--- src/rtl/ack_bus_arbiter.sv ---
// ack_bus_arbiter: round-robin owner of the shared completion-acknowledge bus
module ack_bus_arbiter #(
  parameter int NUM_REQ     = 3,
  parameter int HOLD_CYCLES = 2
) (
  input  logic               clk,
  input  logic               rst,
  input  logic [NUM_REQ-1:0] in_req,
  output logic [NUM_REQ-1:0] out_owned,
  output logic               out_ack_valid,
  output logic [1:0]         out_ack_id,
  output logic               out_busy
);
  typedef enum logic [1:0] {IDLE, GRANT, RELEASE} state_t;
  state_t             state_q, state_d;
  logic [7:0]         cnt_q, cnt_d;
  logic [NUM_REQ-1:0] served_q, served_d, owned_q, owned_d, elig, pick_oh;
  logic [1:0]         ptr_q, ptr_d, id_q, id_d, pick, nxt;
  logic               valid_q, valid_d, busy_q, busy_d, found, grant, done;
  int                 d, best;
  assign elig = in_req & ~served_q;
  always_comb begin
    found = 1'b0;
    pick = 2'd0;
    best = 0;
    d = 0;
    pick_oh = '0;
    for (int i = 0; i < NUM_REQ; i++) begin
      d = (i >= int'(ptr_q)) ? i - int'(ptr_q) : i + NUM_REQ - int'(ptr_q);
      if (elig[i] && (!found || d < best)) begin
        found = 1'b1;
        best = d;
        pick = 2'(i);
      end
    end
    for (int i = 0; i < NUM_REQ; i++) pick_oh[i] = (pick == 2'(i));
  end
  always_ff @(posedge clk) begin
    if (rst) begin
      state_q  <= IDLE;
      cnt_q    <= '0;
      served_q <= '0;
      ptr_q    <= '0;
      owned_q  <= '0;
      valid_q  <= 1'b0;
      id_q     <= '0;
      busy_q   <= 1'b0;
    end else begin
      state_q  <= state_d;
      cnt_q    <= cnt_d;
      served_q <= served_d;
      ptr_q    <= ptr_d;
      owned_q  <= owned_d;
      valid_q  <= valid_d;
      id_q     <= id_d;
      busy_q   <= busy_d;
    end
  end
  always_comb begin
    state_d = (state_q == IDLE)  ? (found ? GRANT : IDLE) :
              (state_q == GRANT) ? ((cnt_q == 8'd0) ? RELEASE : GRANT) : IDLE;
  end
  // A port still requesting after its ack stays masked until it drops once
  always_comb begin
    grant    = (state_q == IDLE) && found;
    done     = (state_q == GRANT) && (cnt_q == 8'd0);
    nxt      = (int'(id_q) == NUM_REQ - 1) ? 2'd0 : id_q + 2'd1;
    cnt_d    = grant ? 8'(HOLD_CYCLES - 1) : (state_q == GRANT && !done) ? cnt_q - 8'd1 : cnt_q;
    owned_d  = grant ? pick_oh : done ? '0 : owned_q;
    valid_d  = grant ? 1'b1 : done ? 1'b0 : valid_q;
    id_d     = grant ? pick : done ? 2'd0 : id_q;
    ptr_d    = done ? nxt : ptr_q;
    served_d = (served_q & in_req) | (done ? owned_q : '0);
    busy_d   = (state_d != IDLE);
  end
  assign out_owned     = owned_q;
  assign out_ack_valid = valid_q;
  assign out_ack_id    = id_q;
  assign out_busy      = busy_q;
endmodule

--- config.mk ---
export PLATFORM = ihp-sg13g2
export DESIGN_NAME = ack_bus_arbiter
export DESIGN_NICKNAME = d
export VERILOG_FILES = /design/src/rtl/ack_bus_arbiter.sv
export SDC_FILE = /design/constraint.sdc
export NUM_CORES = 1
export LEC_CHECK = 0
export BUFFER_PORTS_ARGS = -buffer_cell sg13g2_buf_1
export CAP_MARGIN = 20
export CORE_MARGIN = 25
export CORE_UTILIZATION = 46
export DETAILED_ROUTE_END_ITERATION = 16
export PLACE_DENSITY = 0.69
export SLEW_MARGIN = 20
export SYNTH_ARGS = -nofsm -noshare
export SYNTH_HDL_FRONTEND = slang
export SYNTH_SLANG_ARGS = --single-unit
export TNS_END_PERCENT = 10
--- constraint.sdc ---
create_clock -name clk -period 1.3 [get_ports clk]
set_input_delay 0.195 -clock clk [delete_from_list [all_inputs] [get_ports clk]]
set_output_delay 0.195 -clock clk [all_outputs]
set_load 0.02 [all_outputs]
--- ihp-sg13g2_excerpts/config.mk ---
# Some lines of ihp-sg13g2/config.mk
# A value set with ?= is a default, which the design's own settings replace.
export DONT_USE_CELLS += \
sg13g2_lgcp_1 \
sg13g2_sighold \
sg13g2_slgcp_1 \
sg13g2_dfrbp_2
export CORE_MARGIN ?= 17.5
export PLACE_DENSITY ?= 0.65
export MIN_ROUTING_LAYER    ?= Metal2
export MAX_ROUTING_LAYER    ?= Metal5
--- ihp-sg13g2_excerpts/tech.lef ---
# Some lines of ihp-sg13g2/lef/sg13g2_tech.lef
LAYER Metal1
  TYPE ROUTING ;
  DIRECTION HORIZONTAL ;
  PITCH 0.42 ;
  WIDTH 0.16 ;
END Metal1
LAYER Metal2
  TYPE ROUTING ;
  DIRECTION VERTICAL ;
  PITCH 0.48 ;
  WIDTH 0.20 ;
END Metal2
LAYER Metal3
  TYPE ROUTING ;
  DIRECTION HORIZONTAL ;
  PITCH 0.42 ;
  WIDTH 0.20 ;
END Metal3
LAYER Metal4
  TYPE ROUTING ;
  DIRECTION VERTICAL ;
  PITCH 0.48 ;
  WIDTH 0.20 ;
END Metal4
LAYER Metal5
  TYPE ROUTING ;
  DIRECTION HORIZONTAL ;
  PITCH 0.42 ;
  WIDTH 0.20 ;
END Metal5
# Some lines of ihp-sg13g2/lef/sg13g2_stdcell.lef
SITE CoreSite
  CLASS CORE ;
  SIZE 0.48 BY 3.78 ;
END CoreSite
--- ihp-sg13g2_excerpts/setRC.tcl ---
# Some lines of ihp-sg13g2/setRC.tcl
# kohm/um and pF/um, for estimates until the routed wires are extracted.
set_layer_rc -layer Metal2 -resistance 2.53519E-03 -capacitance 1.69121E-04
set_layer_rc -layer Metal3 -resistance 1.54329E-03 -capacitance 1.82832E-04
set_layer_rc -layer Metal4 -resistance 6.31424E-04 -capacitance 1.66454E-04
set_layer_rc -layer Metal5 -resistance 6.84051E-04 -capacitance 8.57431E-05
set_wire_rc -signal -resistance 2.07259E-03 -capacitance 1.73072E-04
set_wire_rc -clock -resistance 2.48603E-03 -capacitance 1.44812E-04
--- ihp-sg13g2_excerpts/cells.lib ---
/* Parts of the Liberty data used for synthesis and timing (excerpt, values as in the source).
   Cells: for some kinds of gate, the type with the most total area after synthesis of run 1. Some
   cells of the worst setup path after synthesis of run 1 are included. Some of that path's arcs
   have their delay table, in full. The other tables are samples, cut to their first index points.
   Everything else is left out. */
/* ihp-sg13g2/lib/sg13g2_stdcell_typ_1p20V_25C.lib */
library (sg13g2_stdcell_typ_1p20V_25C) {
  delay_model : table_lookup;
  capacitive_load_unit (1,pf);
  leakage_power_unit : "1pW";
  time_unit : "1ns";
  voltage_unit : "1V";
  input_threshold_pct_fall : 50;
  input_threshold_pct_rise : 50;
  nom_temperature : 25;
  nom_voltage : 1.2;
  output_threshold_pct_fall : 50;
  output_threshold_pct_rise : 50;
  slew_lower_threshold_pct_fall : 20;
  slew_lower_threshold_pct_rise : 20;
  slew_upper_threshold_pct_fall : 80;
  slew_upper_threshold_pct_rise : 80;
  operating_conditions (sg13g2_stdcell_typ_1p20V_25C) {
    process : 1;
    temperature : 25;
    voltage : 1.2;
  }
  lu_table_template (TIMING_DELAY_7x7ds1) {
    variable_1 : input_net_transition;
    variable_2 : total_output_net_capacitance;
  }
  power_lut_template (passive_POWER_7x1ds1) {
    variable_1 : input_transition_time;
  }
  cell (sg13g2_a21oi_1) {
    area : 9.072;
    cell_leakage_power : 114.477;
    pin (Y) {
      direction : "output";
      function : "!((A1*A2)+B1)";
    }
    pin (A1) {
      direction : "input";
      capacitance : 0.00301392;
    }
    pin (A2) {
      direction : "input";
      capacitance : 0.00304949;
    }
    pin (B1) {
      direction : "input";
      capacitance : 0.00287829;
    }
  }
  cell (sg13g2_dfrbpq_1) {
    area : 48.9888;
    cell_leakage_power : 510.516;
    pin (Q) {
      direction : "output";
      function : "IQ";
    }
    pin (CLK) {
      direction : "input";
      capacitance : 0.00276968;
      internal_power () {
        rise_power (passive_POWER_7x1ds1) {
          index_1 ("0.0186, 0.0966, 0.174");
          values ( \
            "0.0110468, 0.0106605, 0.0106869" \
          );
        }
      }
    }
    pin (D) {
      direction : "input";
      capacitance : 0.00141962;
    }
    pin (RESET_B) {
      direction : "input";
      capacitance : 0.00508666;
    }
    ff (IQ,IQN) {
      clear : "RESET_B'";
      clocked_on : "CLK";
      next_state : "D";
    }
  }
  cell (sg13g2_nand4_1) {
    area : 10.8864;
    pin (Y) {
      direction : "output";
      function : "!(A*B*C*D)";
      timing () {
        related_pin : "D";
        timing_sense : negative_unate;
        timing_type : combinational;
        cell_fall (TIMING_DELAY_7x7ds1) {
          index_1 ("0.0186, 0.0966, 0.174, 0.3294, 0.6408, 1.263, 2.5074");
          index_2 ("0.001, 0.0234, 0.039, 0.0648, 0.108, 0.18, 0.3");
          values ( \
            "0.0829563, 0.26089, 0.383439, 0.585524, 0.924268, 1.4886, 2.429", \
            "0.108794, 0.289985, 0.412895, 0.615797, 0.954387, 1.51909, 2.45905", \
            "0.1265, 0.313436, 0.436884, 0.639755, 0.978807, 1.54337, 2.48389", \
            "0.15249, 0.354015, 0.480567, 0.684932, 1.02435, 1.58912, 2.53059", \
            "0.187634, 0.422377, 0.557601, 0.77073, 1.11463, 1.68012, 2.62139", \
            "0.228723, 0.531543, 0.685669, 0.918641, 1.28188, 1.86062, 2.80524", \
            "0.284925, 0.693449, 0.885356, 1.15815, 1.56272, 2.18255, 3.1595" \
          );
        }
      }
    }
    pin (A) {
      direction : "input";
      capacitance : 0.00287103;
    }
    pin (B) {
      direction : "input";
      capacitance : 0.00301034;
    }
    pin (C) {
      direction : "input";
      capacitance : 0.00302907;
    }
    pin (D) {
      direction : "input";
      capacitance : 0.00299934;
    }
  }
  cell (sg13g2_nor2_1) {
    area : 7.2576;
    cell_leakage_power : 82.9235;
    pin (Y) {
      direction : "output";
      function : "!(A+B)";
    }
    pin (A) {
      direction : "input";
      capacitance : 0.00304068;
    }
    pin (B) {
      direction : "input";
      capacitance : 0.00291906;
    }
  }
  cell (sg13g2_nor4_2) {
    area : 21.7728;
    pin (Y) {
      direction : "output";
      function : "!(A+B+C+D)";
      timing () {
        related_pin : "A";
        timing_sense : negative_unate;
        timing_type : combinational;
        cell_rise (TIMING_DELAY_7x7ds1) {
          index_1 ("0.0186, 0.0966, 0.174, 0.3294, 0.6408, 1.263, 2.5074");
          index_2 ("0.001, 0.0468, 0.078, 0.1296, 0.216, 0.36, 0.6");
          values ( \
            "0.111204, 0.386114, 0.570494, 0.875226, 1.38517, 2.23498, 3.65122", \
            "0.13666, 0.41212, 0.597162, 0.9026, 1.41326, 2.26325, 3.67965", \
            "0.153314, 0.431654, 0.616906, 0.92241, 1.43355, 2.28362, 3.69974", \
            "0.175937, 0.465974, 0.651832, 0.95763, 1.47227, 2.31937, 3.73643", \
            "0.202236, 0.523651, 0.715443, 1.02435, 1.53574, 2.3867, 3.80406", \
            "0.226634, 0.61119, 0.819002, 1.14323, 1.66535, 2.51877, 3.93516", \
            "0.251214, 0.738489, 0.981652, 1.3404, 1.89618, 2.77534, 4.20275" \
          );
        }
      }
    }
    pin (A) {
      direction : "input";
      capacitance : 0.00575888;
    }
    pin (B) {
      direction : "input";
      capacitance : 0.00571716;
    }
    pin (C) {
      direction : "input";
      capacitance : 0.00567206;
    }
    pin (D) {
      direction : "input";
      capacitance : 0.00553397;
    }
  }
  cell (sg13g2_o21ai_1) {
    area : 9.072;
    cell_leakage_power : 126.64;
    pin (Y) {
      direction : "output";
      function : "!((A1+A2)*B1)";
    }
    pin (A1) {
      direction : "input";
      capacitance : 0.00337155;
    }
    pin (A2) {
      direction : "input";
      capacitance : 0.0033406;
    }
    pin (B1) {
      direction : "input";
      capacitance : 0.00320963;
    }
  }
}
**Use of the excerpt's cells after synthesis of run 1**

Cells by type:

| cell | count | area (sq um) |
|---|---|---|
| dfrbpq_1 | 20 | 979.8 |
| a21oi_1 | 11 | 99.8 |
| o21ai_1 | 9 | 81.6 |
| nor2_1 | 11 | 79.8 |
| nor4_2 | 2 | 43.5 |
| nand4_1 | 3 | 32.7 |
| other types (24) | 62 | 624.0 |
| total | 118 | 1941.3 |

**Worst setup path after synthesis of run 1, arc by arc**

No wires, ideal clock.

- Path type: register to register
- Clock arrival at the launching flip-flop: 0.0000 ns

Arc by arc:

| cell | arc | edges | input slew (ns) | fanout | load (pF) | cell delay (ns) | output arrival (ns) |
|---|---|---|---|---|---|---|---|
| dfrbpq_1 | CLK -> Q | rise -> fall | 0.0000 | 7 | 0.0224 | 0.1976 | 0.1976 |
| nor4_2 | A -> Y | fall -> rise | 0.0757 | 4 | 0.0118 | 0.1945 | 0.3921 |
| nand4_1 | D -> Y | rise -> fall | 0.1618 | 1 | 0.0036 | 0.1448 | 0.5369 |
| buf_4 | A -> X | fall -> fall | 0.0849 | 7 | 0.0197 | 0.1074 | 0.6443 |
| or3_1 | C -> X | fall -> fall | 0.0321 | 1 | 0.0060 | 0.1343 | 0.7786 |
| a21oi_2 | A2 -> Y | fall -> rise | 0.0437 | 1 | 0.0014 | 0.0611 | 0.8396 |

- Arrival: 0.8396 ns
- Required time: 1.1755 ns
- Setup slack: 0.3359 ns

==> impl_metrics.csv, run 1 <==
group,metric,value,unit
drt,vias,888,
grt,grt_overflow,0,
pwr,p_leak,0.1134,uW
timing,min_period_over_period,0.8627,
timing,fin_ws,0.1786,ns
grt,grt_pass1_vias,886,
drt,remaining_drc_errors,0,
yosys,syn_area,1941,sq um
grt,grt_max_degree,9,
timing,hold_ws,0.2129,ns
placement,port_buffers,11,
grt,grt_pass1_wl,4975,microns
placement,hpwlAfterDp,2403,microns
drt,first_pass_iters,4,
timing,setup_violations,0,
floorplan,tap_cells,0,
timing,rsz0062_at_grt,"no",
pwr,ir_worst_vdd,0.004095,V
worst_setup_path,worstPathRequired,1.38,ns
timing,slew_viol_final,0,
cells_and_area,fin_nets,157,
clock_network,cts_setup_buffers,0,
worst_setup_path,critPathLaunch,"cnt_q[4]",
timing,skew,0.003249,ns
timing,max_freq,0.8917,GHz
clock_network,htree_num_levels,2,
floorplan,start_util,0.4991,
timing,tightest_slew,0.2485,ns
worst_setup_path,endpoint,"out_owned[2]",
cells_and_area,syn_to_final_growth,12.06,%
timing,hold_viol,0,
clock_network,cts_resized,0,
timing,fanout_violations,0,
clock_network,cts_buffer_depth,2,
worst_setup_path,timing.rr.start,"cnt_q[4]",
yosys,synth.distinct_cells,30,
grt,antenna_found_initial,0,
status,status,"finished clean",
floorplan,core-area,3890,sq um
clock_network,numCtsBuffers,5,
clock_network,ctsRootBufferMaster,"buf_2",
floorplan,die_w,115.0,microns
worst_setup_path,reg2reg_to,"out_owned[2]",
drt,drt_iter0_drc,46,
yosys,syn_avg_cell_area,16.45,sq um
drt,ant_nets,0,
placement,pre_cts_ws,0.1924,ns
drt,vias_per_cell,5.920,
placement,place_congestion,0.4567,
timing,fin_setup_tns,0,ns
yosys,yosys_most_used_dff,"dfrbpq_1",
floorplan,die_y,115.0,microns
floorplan,fp-row-count,16,
worst_setup_path,crit_type,"reg -> reg",
yosys,yosysWarnings,1,
worst_setup_path,crit_path_end_kind,"register",
worst_setup_path,rr_worst_depth,5,
floorplan,design.portCount,12,
drt,routed_wl,3081,microns
cells_and_area,n_antenna_cell,0,
clock_network,cts_tree,"done",
run,maxCapViolations,0,
yosys,synth_cells,118,
timing,slew-limit-headroom,0.9009,
clock_network,cts_num_sinks,20,
cells_and_area,drive_gt1_frac,0.08667,
worst_setup_path,worstSetupStartpointType,"register",
clock_network,cts_hold_buf,0,
worst_setup_path,r2r_slack,0.18,ns
timing,min_period,1.121,ns
worst_setup_path,cp.arrival,1.20,ns
floorplan,dieArea,13220,sq um
clock_network,cts.clk_slew.worst_paths,0.06,ns
yosys,ys_ff_latch,20,
pwr,cellPowerDensity,566.6,nW/um^2
drt,routedWlPerCell,20.54,microns
worst_setup_path,path_max_fanout,7,
grt,grt_usage,0.03558,
clock_network,clock_latency,0.19,ns
min_path,hold_path.class,"in -> reg",
yosys,synth_seq_area_share,0.5047,
worst min path at each step:
| stage | start | endpoint | cells after the start |
|---|---|---|---|
| after detailed placement | out_ack_valid | out_ack_valid | 2 |
| after global placement | out_ack_valid | out_ack_valid | 2 |
| after global routing | in_req[2] | served_q[2] | 3 |
| final | in_req[1] | served_q[1] | 3 |
| after CTS | in_req[1] | served_q[1] | 3 |
| after floorplan | rst | out_busy | 1 |
cell usage in the layout (no fill, tap or decap), types with 5 or more instances in the layout:
cell type and instances:
nor2_1 11, nor2b_1 5, buf_2 6, nand2_1 9
dfrbpq_1 20, nand2b_1 5, nor3_1 6, o21ai_1 9
buf_1 12, a21oi_1 11, tiehi 20
power breakdown:
part	switching [uW]	total (uW)	internal (uW)
combinational	90.7	144	52.9
sequential	20.0	887	867
clock	126	202	76.5
total	236	1230	996
logic make-up after synthesis:
group / after synthesis / share of synthesized area
AO/OA/AOI/OAI: 29 / 0.1513
buffers and inverters: 9 / 0.03458
flip-flops: 20 / 0.5047
multiplexers: 1 / 0.009347
other: 1 / 0.003739
AND/OR/NAND/NOR: 58 / 0.2963
Yosys cell counts, types with 3 or more instances:
library cell | number | area, sq um
nand2_1 | 9 | 65.32
nor2b_1 | 5 | 45.36
nor3_1 | 6 | 54.43
nand3b_1 | 3 | 38.10
inv_1 | 4 | 21.77
buf_1 | 3 | 21.77
nand2b_1 | 5 | 45.36
nand4_1 | 3 | 32.66
nor2_1 | 11 | 79.83
o21ai_1 | 9 | 81.65
a22oi_1 | 4 | 43.39
dfrbpq_1 | 20 | 979.8
a21oi_1 | 11 | 99.79
layer usage:
layer   global-route usage  vias up  routed length, microns  part of all wire
Metal3             0.05626       14                    1423              0.46
Metal5                   0        -                       0                 0
Metal4                   0        0                      98             0.032
Metal1                   -      484                       -                 -
Metal2             0.09001      390                    1559              0.51
per-stage QoR:
step / total power [uW] / instance area [sq um] / utilization / std cells
finish: 1233 / 2175 / 0.5592 / 150
global route: 1288 / 2175 / 0.5592 / 150
CTS: 1241 / 2175 / 0.5592 / 150
detailed placement: 1044 / 2130 / 0.5476 / 145
global placement: 1043 / 2130 / 0.5476 / 145
floorplan: 1008 / 2079 / - / 137
flip-flops by register name, summed over array words and instances, names as in the netlist:
register       cells
cnt_q              8
ptr_q              2
served_q           3
out_owned          2
out_ack_id         1
out_busy           1
state_q            2
out_ack_valid      1
final cells by class:
type	count	area, sq um
clock buffer	5	45.36
timing repair buffer	13	96.16
tie	20	145.2
sequential	20	979.8
fill	219	1715
multi-input combinational	88	887.2
inverter	4	21.77
critical path, cell delays in order (launching register included):
cell      delay, ns
dfrbpq_1       0.24
nor4_2         0.26
nand4_1        0.21
buf_1          0.17
o21ai_1        0.06
a21oi_1        0.07
(Power assumes the default switching activity.)
==> run 2: changes to the inputs <==
- CORE_MARGIN: 25 -> 22
==> impl_metrics.csv, run 2 (same netlist as run 1, synthesis figures left out) <==
group,metric,value,unit
pwr,intPower,996.5,uW
worst_setup_path,reg2reg_to,"out_owned[2]",
min_path,hp-start,"rst",
timing,min_period_over_period,0.8465,
timing,slew_viol_final,0,
drt,ant_nets,0,
placement,hpwlAfterDp,2361,microns
drt,wl_metal4,67,microns
clock_network,cts_tree,"done",
grt,grt_max_degree,9,
min_path,hold_path.class,"in -> reg",
grt,grt_pass1_vias,923,
status,status,"finished clean",
drt,routedWlPerCell,19.87,microns
placement,place_area,2143,sq um
drt,vias,877,
placement,port_buffers,11,
pwr,ir_worst_vdd,0.002648,V
floorplan,core-area,4164,sq um
timing,hold_ws,0.1630,ns
clock_network,cts_num_sinks,20,
timing,fin_setup_tns,0,ns
floorplan,dieArea,11870,sq um
clock_network,cts_setup_buffers,0,
clock_network,numCtsBuffers,5,
timing,setup_violations,0,
grt,grt_pass1_wl,5227,microns
cells_and_area,finish.utilization,0.5255,
grt,grt_usage,0.03967,
timing,skew,0.01367,ns
timing,max_freq,0.9087,GHz
cells_and_area,fin_area,2188,sq um
grt,antenna_found_initial,0,
cells_and_area,drive_gt1_frac,0.07895,
floorplan,design.portCount,12,
clock_network,clock_latency,0.20,ns
drt,remaining_drc_errors,0,
floorplan,tap_cells,0,
cells_and_area,final_cell_mix,"dfrbpq_1, tiehi, buf_1",
drt,dr_wl_metal3,1413,microns
grt,grt_overflow,0,
clock_network,cts_hold_buf,0,
run,maxCapViolations,0,
drt,routed.top_layer,"Metal4",
cells_and_area,largest_reg_flops,8,
timing,tightest_slew,0.2506,ns
worst_setup_path,worstSetupStartpointType,"register",
worst_setup_path,rr_worst_depth,5,
pwr,total_power,1236,uW
placement,place_congestion,0.4950,
drt,wl_metal2,1539,microns
timing,min_period,1.100,ns
clock_network,cts_resized,0,
min_path,hold_path_depth,2,
drt,first_pass_iters,4,
worst_setup_path,cp.arrival,1.18,ns
pwr,p_leak,0.1270,uW
worst_setup_path,crit_path_end_kind,"register",
pwr,pwr-share-clk,0.168,
timing,rsz0062_at_grt,"no",
clock_network,htree_num_levels,2,
clock_network,ctsRootBufferMaster,"buf_2",
worst_setup_path,worstPathRequired,1.38,ns
cells_and_area,n_antenna_cell,0,
drt,drt_iter0_drc,56,
pwr,cellPowerDensity,565.1,nW/um^2
timing,hold_viol,0,
floorplan,start_util,0.4662,
cells_and_area,top_regs,"cnt_q (8), served_q (3)",
min_path,whs_endpoint,"served_q[0]",
cells_and_area,fill_cells,260,
drt,routed_wl,3020,microns
timing,slew-limit-headroom,0.9001,
worst_setup_path,crit_type,"reg -> reg",
floorplan,die_y,109.0,microns
pwr,comb_power_share,0.116,
timing,fanout_violations,0,
clock_network,cts_buffer_depth,2,
pwr,swShare,0.1939,
clock_network,cts.clk_slew.worst_paths,0.07,ns
cells_and_area,syn_to_final_growth,12.71,%
pwr,p_switching,239.8,uW
pwr,p_seq_frac,0.716,
cells_and_area,regMostFlops,"cnt_q",
floorplan,die_w,109.0,microns
worst_setup_path,r2r_slack,0.20,ns
worst_setup_path,path_max_fanout,7,
floorplan,fp-row-count,17,
cells_and_area,fin_nets,159,
worst_setup_path,timing.rr.start,"cnt_q[4]",
drt,vias_per_cell,5.770,
==> run 2: layer usage <==
metal | vias up | track usage
Metal2 | 378 | 0.09730
Metal3 | 14 | 0.06544
Metal4 | 0 | 0
Metal5 | - | 0
Metal1 | 485 | -
==> run 2: final cells by class <==
type	instances	area, sq um	share of cell area
multi-input combinational	88	887.2	0.4055
inverter	4	21.77	0.009950
tie	20	145.2	0.06633
clock buffer	5	45.36	0.02073
timing repair buffer	15	108.9	0.04975
sequential	20	979.8	0.4478
==> run 2: power by group through the flow <==
stage	registers, uW	logic, uW	clock network (uW)
after floorplan	904	103	0
after global placement	899	144	0
after detailed placement	900	144	0
after CTS	885	145	215
after global routing	886	163	240
final	885	144	207
==> run 2: through the flow <==
| stage | worst slack, ns | instances |
|---|---|---|
| 6_report | 0.1996 | 152 |
| 5_1_grt | 0.05466 | 152 |
| 4_1_cts | 0.1637 | 152 |
| 3_5_place_dp | 0.1992 | 147 |
| 3_3_place_gp | 0.1870 | 147 |
| 2_1_floorplan | 0.3359 | 137 |
==> run 2: worst max-delay path by stage <==
stage	startpoint	to	slack, ns	cells past startpoint
6_report	cnt_q[4]	out_owned[2]	0.20	5
5_1_grt	cnt_q[4]	out_owned[2]	0.05	5
4_1_cts	cnt_q[4]	out_owned[2]	0.16	5
3_5_place_dp	cnt_q[4]	out_owned[2]	0.20	5
3_3_place_gp	cnt_q[4]	out_owned[2]	0.19	5
2_1_floorplan	cnt_q[4]	ptr_q[0]	0.34	5
==> run 2: critical path: stages (launching register included) <==
cell      delay, ns
dfrbpq_1       0.24
nor4_2         0.23
nand4_1        0.21
buf_1          0.16
o21ai_1        0.06
a21oi_1        0.09
==> run 3: changes to the inputs <==
- clock period: 1.3 -> 1.1 ns (I/O delays scaled with it)
==> impl_metrics.csv, run 3 (same netlist as run 1, synthesis figures left out) <==
group,metric,value,unit
status,status,"finished clean",
pwr,total_power,1462,uW
grt,grt_overflow,0,
worst_setup_path,rr_worst_depth,5,
drt,first_pass_iters,4,
worst_setup_path,crit_type,"reg -> reg",
timing,fanout_violations,0,
worst_setup_path,worstSetupStartpointType,"register",
drt,remaining_drc_errors,0,
cells_and_area,syn_to_final_growth,15.23,%
floorplan,die_w,109.0,microns
grt,antenna_found_initial,0,
drt,vias,901,
cells_and_area,drive_gt1_frac,0.1019,
grt,grt_pass1_wl,5220,microns
cells_and_area,fin_nets,164,
cells_and_area,final_cell_mix,"dfrbpq_1, tiehi, buf_1",
min_path,hold_path_depth,3,
pwr,cellPowerDensity,653.3,nW/um^2
drt,routedWlPerCell,20.01,microns
clock_network,clock_latency,0.19,ns
grt,grt_max_degree,9,
clock_network,cts_num_sinks,20,
timing,hold_viol,0,
floorplan,fp-row-count,17,
clock_network,htree_num_levels,2,
drt,ant_nets,0,
run,maxCapViolations,0,
min_path,hold_path.class,"in -> reg",
clock_network,cts_buffer_depth,2,
floorplan,core-area,4164,sq um
grt,grt_usage,0.03976,
clock_network,numCtsBuffers,5,
worst_setup_path,worstPathRequired,1.18,ns
clock_network,cts.clk_slew.worst_paths,0.06,ns
worst_setup_path,crit_buf_inv,1,
worst_setup_path,slowest_delay,0.25,ns
floorplan,dieArea,11870,sq um
drt,routed_wl,3142,microns
clock_network,cts_tree,"done",
timing,max_freq,1.001,GHz
worst_setup_path,timing.rr.start,"cnt_q[6]",
worst_setup_path,cp_cell_sequence,"or4_1 -> nor4_2 -> buf_2 -> a22oi_1 -> nor2_1",
floorplan,start_util,0.4662,
timing,min_period_over_period,0.9079,
cells_and_area,largest_reg_flops,8,
min_path,hp-start,"in_req[0]",
cells_and_area,regMostFlops,"cnt_q",
timing,hold_ws,0.1767,ns
timing,slew-limit-headroom,0.9015,
timing,skew,0.008316,ns
worst_setup_path,cp.arrival,1.08,ns
drt,vias_per_cell,5.739,
timing,min_period,0.9987,ns
worst_setup_path,r2r_slack,0.10,ns
floorplan,design.portCount,12,
timing,tightest_slew,0.2470,ns
worst_setup_path,path_max_fanout,5,
worst_setup_path,cp_top_family,"simple AND/OR/NAND/NOR gates",
worst_setup_path,cpMaxStageDelayCell,"or4_1",
worst_setup_path,crit_path_end_kind,"register",
timing,rsz0062_at_grt,"no",
placement,place_congestion,0.4919,
floorplan,tap_cells,0,
worst_setup_path,reg2reg_to,"served_q[1]",
drt,drt_iter0_drc,53,
cells_and_area,n_antenna_cell,0,
pwr,ir_worst_vdd,0.005832,V
timing,fin_setup_tns,0,ns
timing,slew_viol_final,0,
pwr,p_leak,0.1287,uW
cells_and_area,top_regs,"cnt_q (8), served_q (3)",
clock_network,ctsRootBufferMaster,"buf_2",
placement,hpwlAfterDp,2497,microns
grt,grt_pass1_vias,908,
timing,setup_violations,0,
floorplan,die_y,109.0,microns
min_path,whs_endpoint,"served_q[0]",
clock_network,cts_hold_buf,0,
placement,port_buffers,11,
## run 3: changes by cell type in the layout (fill, tap and decap cells not counted), sizes merged
cell	before	now
buf	20	25
## run 3: layer usage
| layer | part of all wire | global-route usage | wire (microns) | vias to the layer above |
|---|---|---|---|---|
| Metal1 | - | - | - | 495 |
| Metal2 | 0.53 | 0.09770 | 1660 | 389 |
| Metal3 | 0.44 | 0.06544 | 1384 | 15 |
| Metal4 | 0.027 | 0 | 85 | 2 |
| Metal5 | 0.0038 | 0 | 12 | - |
## run 3: area by class of cell
class | count | area, sq um
fill | 234 | 1927
tie | 20 | 145.2
clock buffer | 5 | 45.36
inverter | 4 | 21.77
timing repair buffer | 20 | 148.8
sequential | 20 | 979.8
multi-input combinational | 88 | 896.3
## run 3: through the flow
stage	setup WS [ns]	cell area, sq um	cells	util
CTS	0.01003	2219	156	0.5329
global route	0.01306	2237	157	0.5373
finish	0.1013	2237	157	0.5373
floorplan	0.1359	2079	137	-
global placement	0.05872	2174	151	0.5220
detailed placement	0.01786	2174	151	0.5220
## run 3: power breakdown
group	switching, uW	internal [uW]	total [uW]
registers	20.7	1020	1050
logic	114	69.7	183
clock network	142	90.2	233
## run 3: worst max path at each step
stage | from | endpoint | slack (ns) | cells after the start
floorplan | cnt_q[4] | ptr_q[0] | 0.14 | 5
global placement | cnt_q[5] | ptr_q[1] | 0.06 | 4
detailed placement | in_req[2] | out_ack_id[0] | 0.02 | 5
CTS | cnt_q[5] | ptr_q[1] | 0.01 | 4
global route | cnt_q[7] | served_q[1] | 0.01 | 5
finish | cnt_q[6] | served_q[1] | 0.10 | 5
## run 3: repair_timing
action / in CTS / in global routing
setup buffers: 0 / 1
resized for setup: 0 / 2
hold endpoints to repair: 0 / 0
setup endpoints to repair: 0 / 3
## run 3: worst min-delay path, cell delays in order
cell and delay, ns:
buf_1 0.06, a22oi_1 0.08, nor2_1 0.03
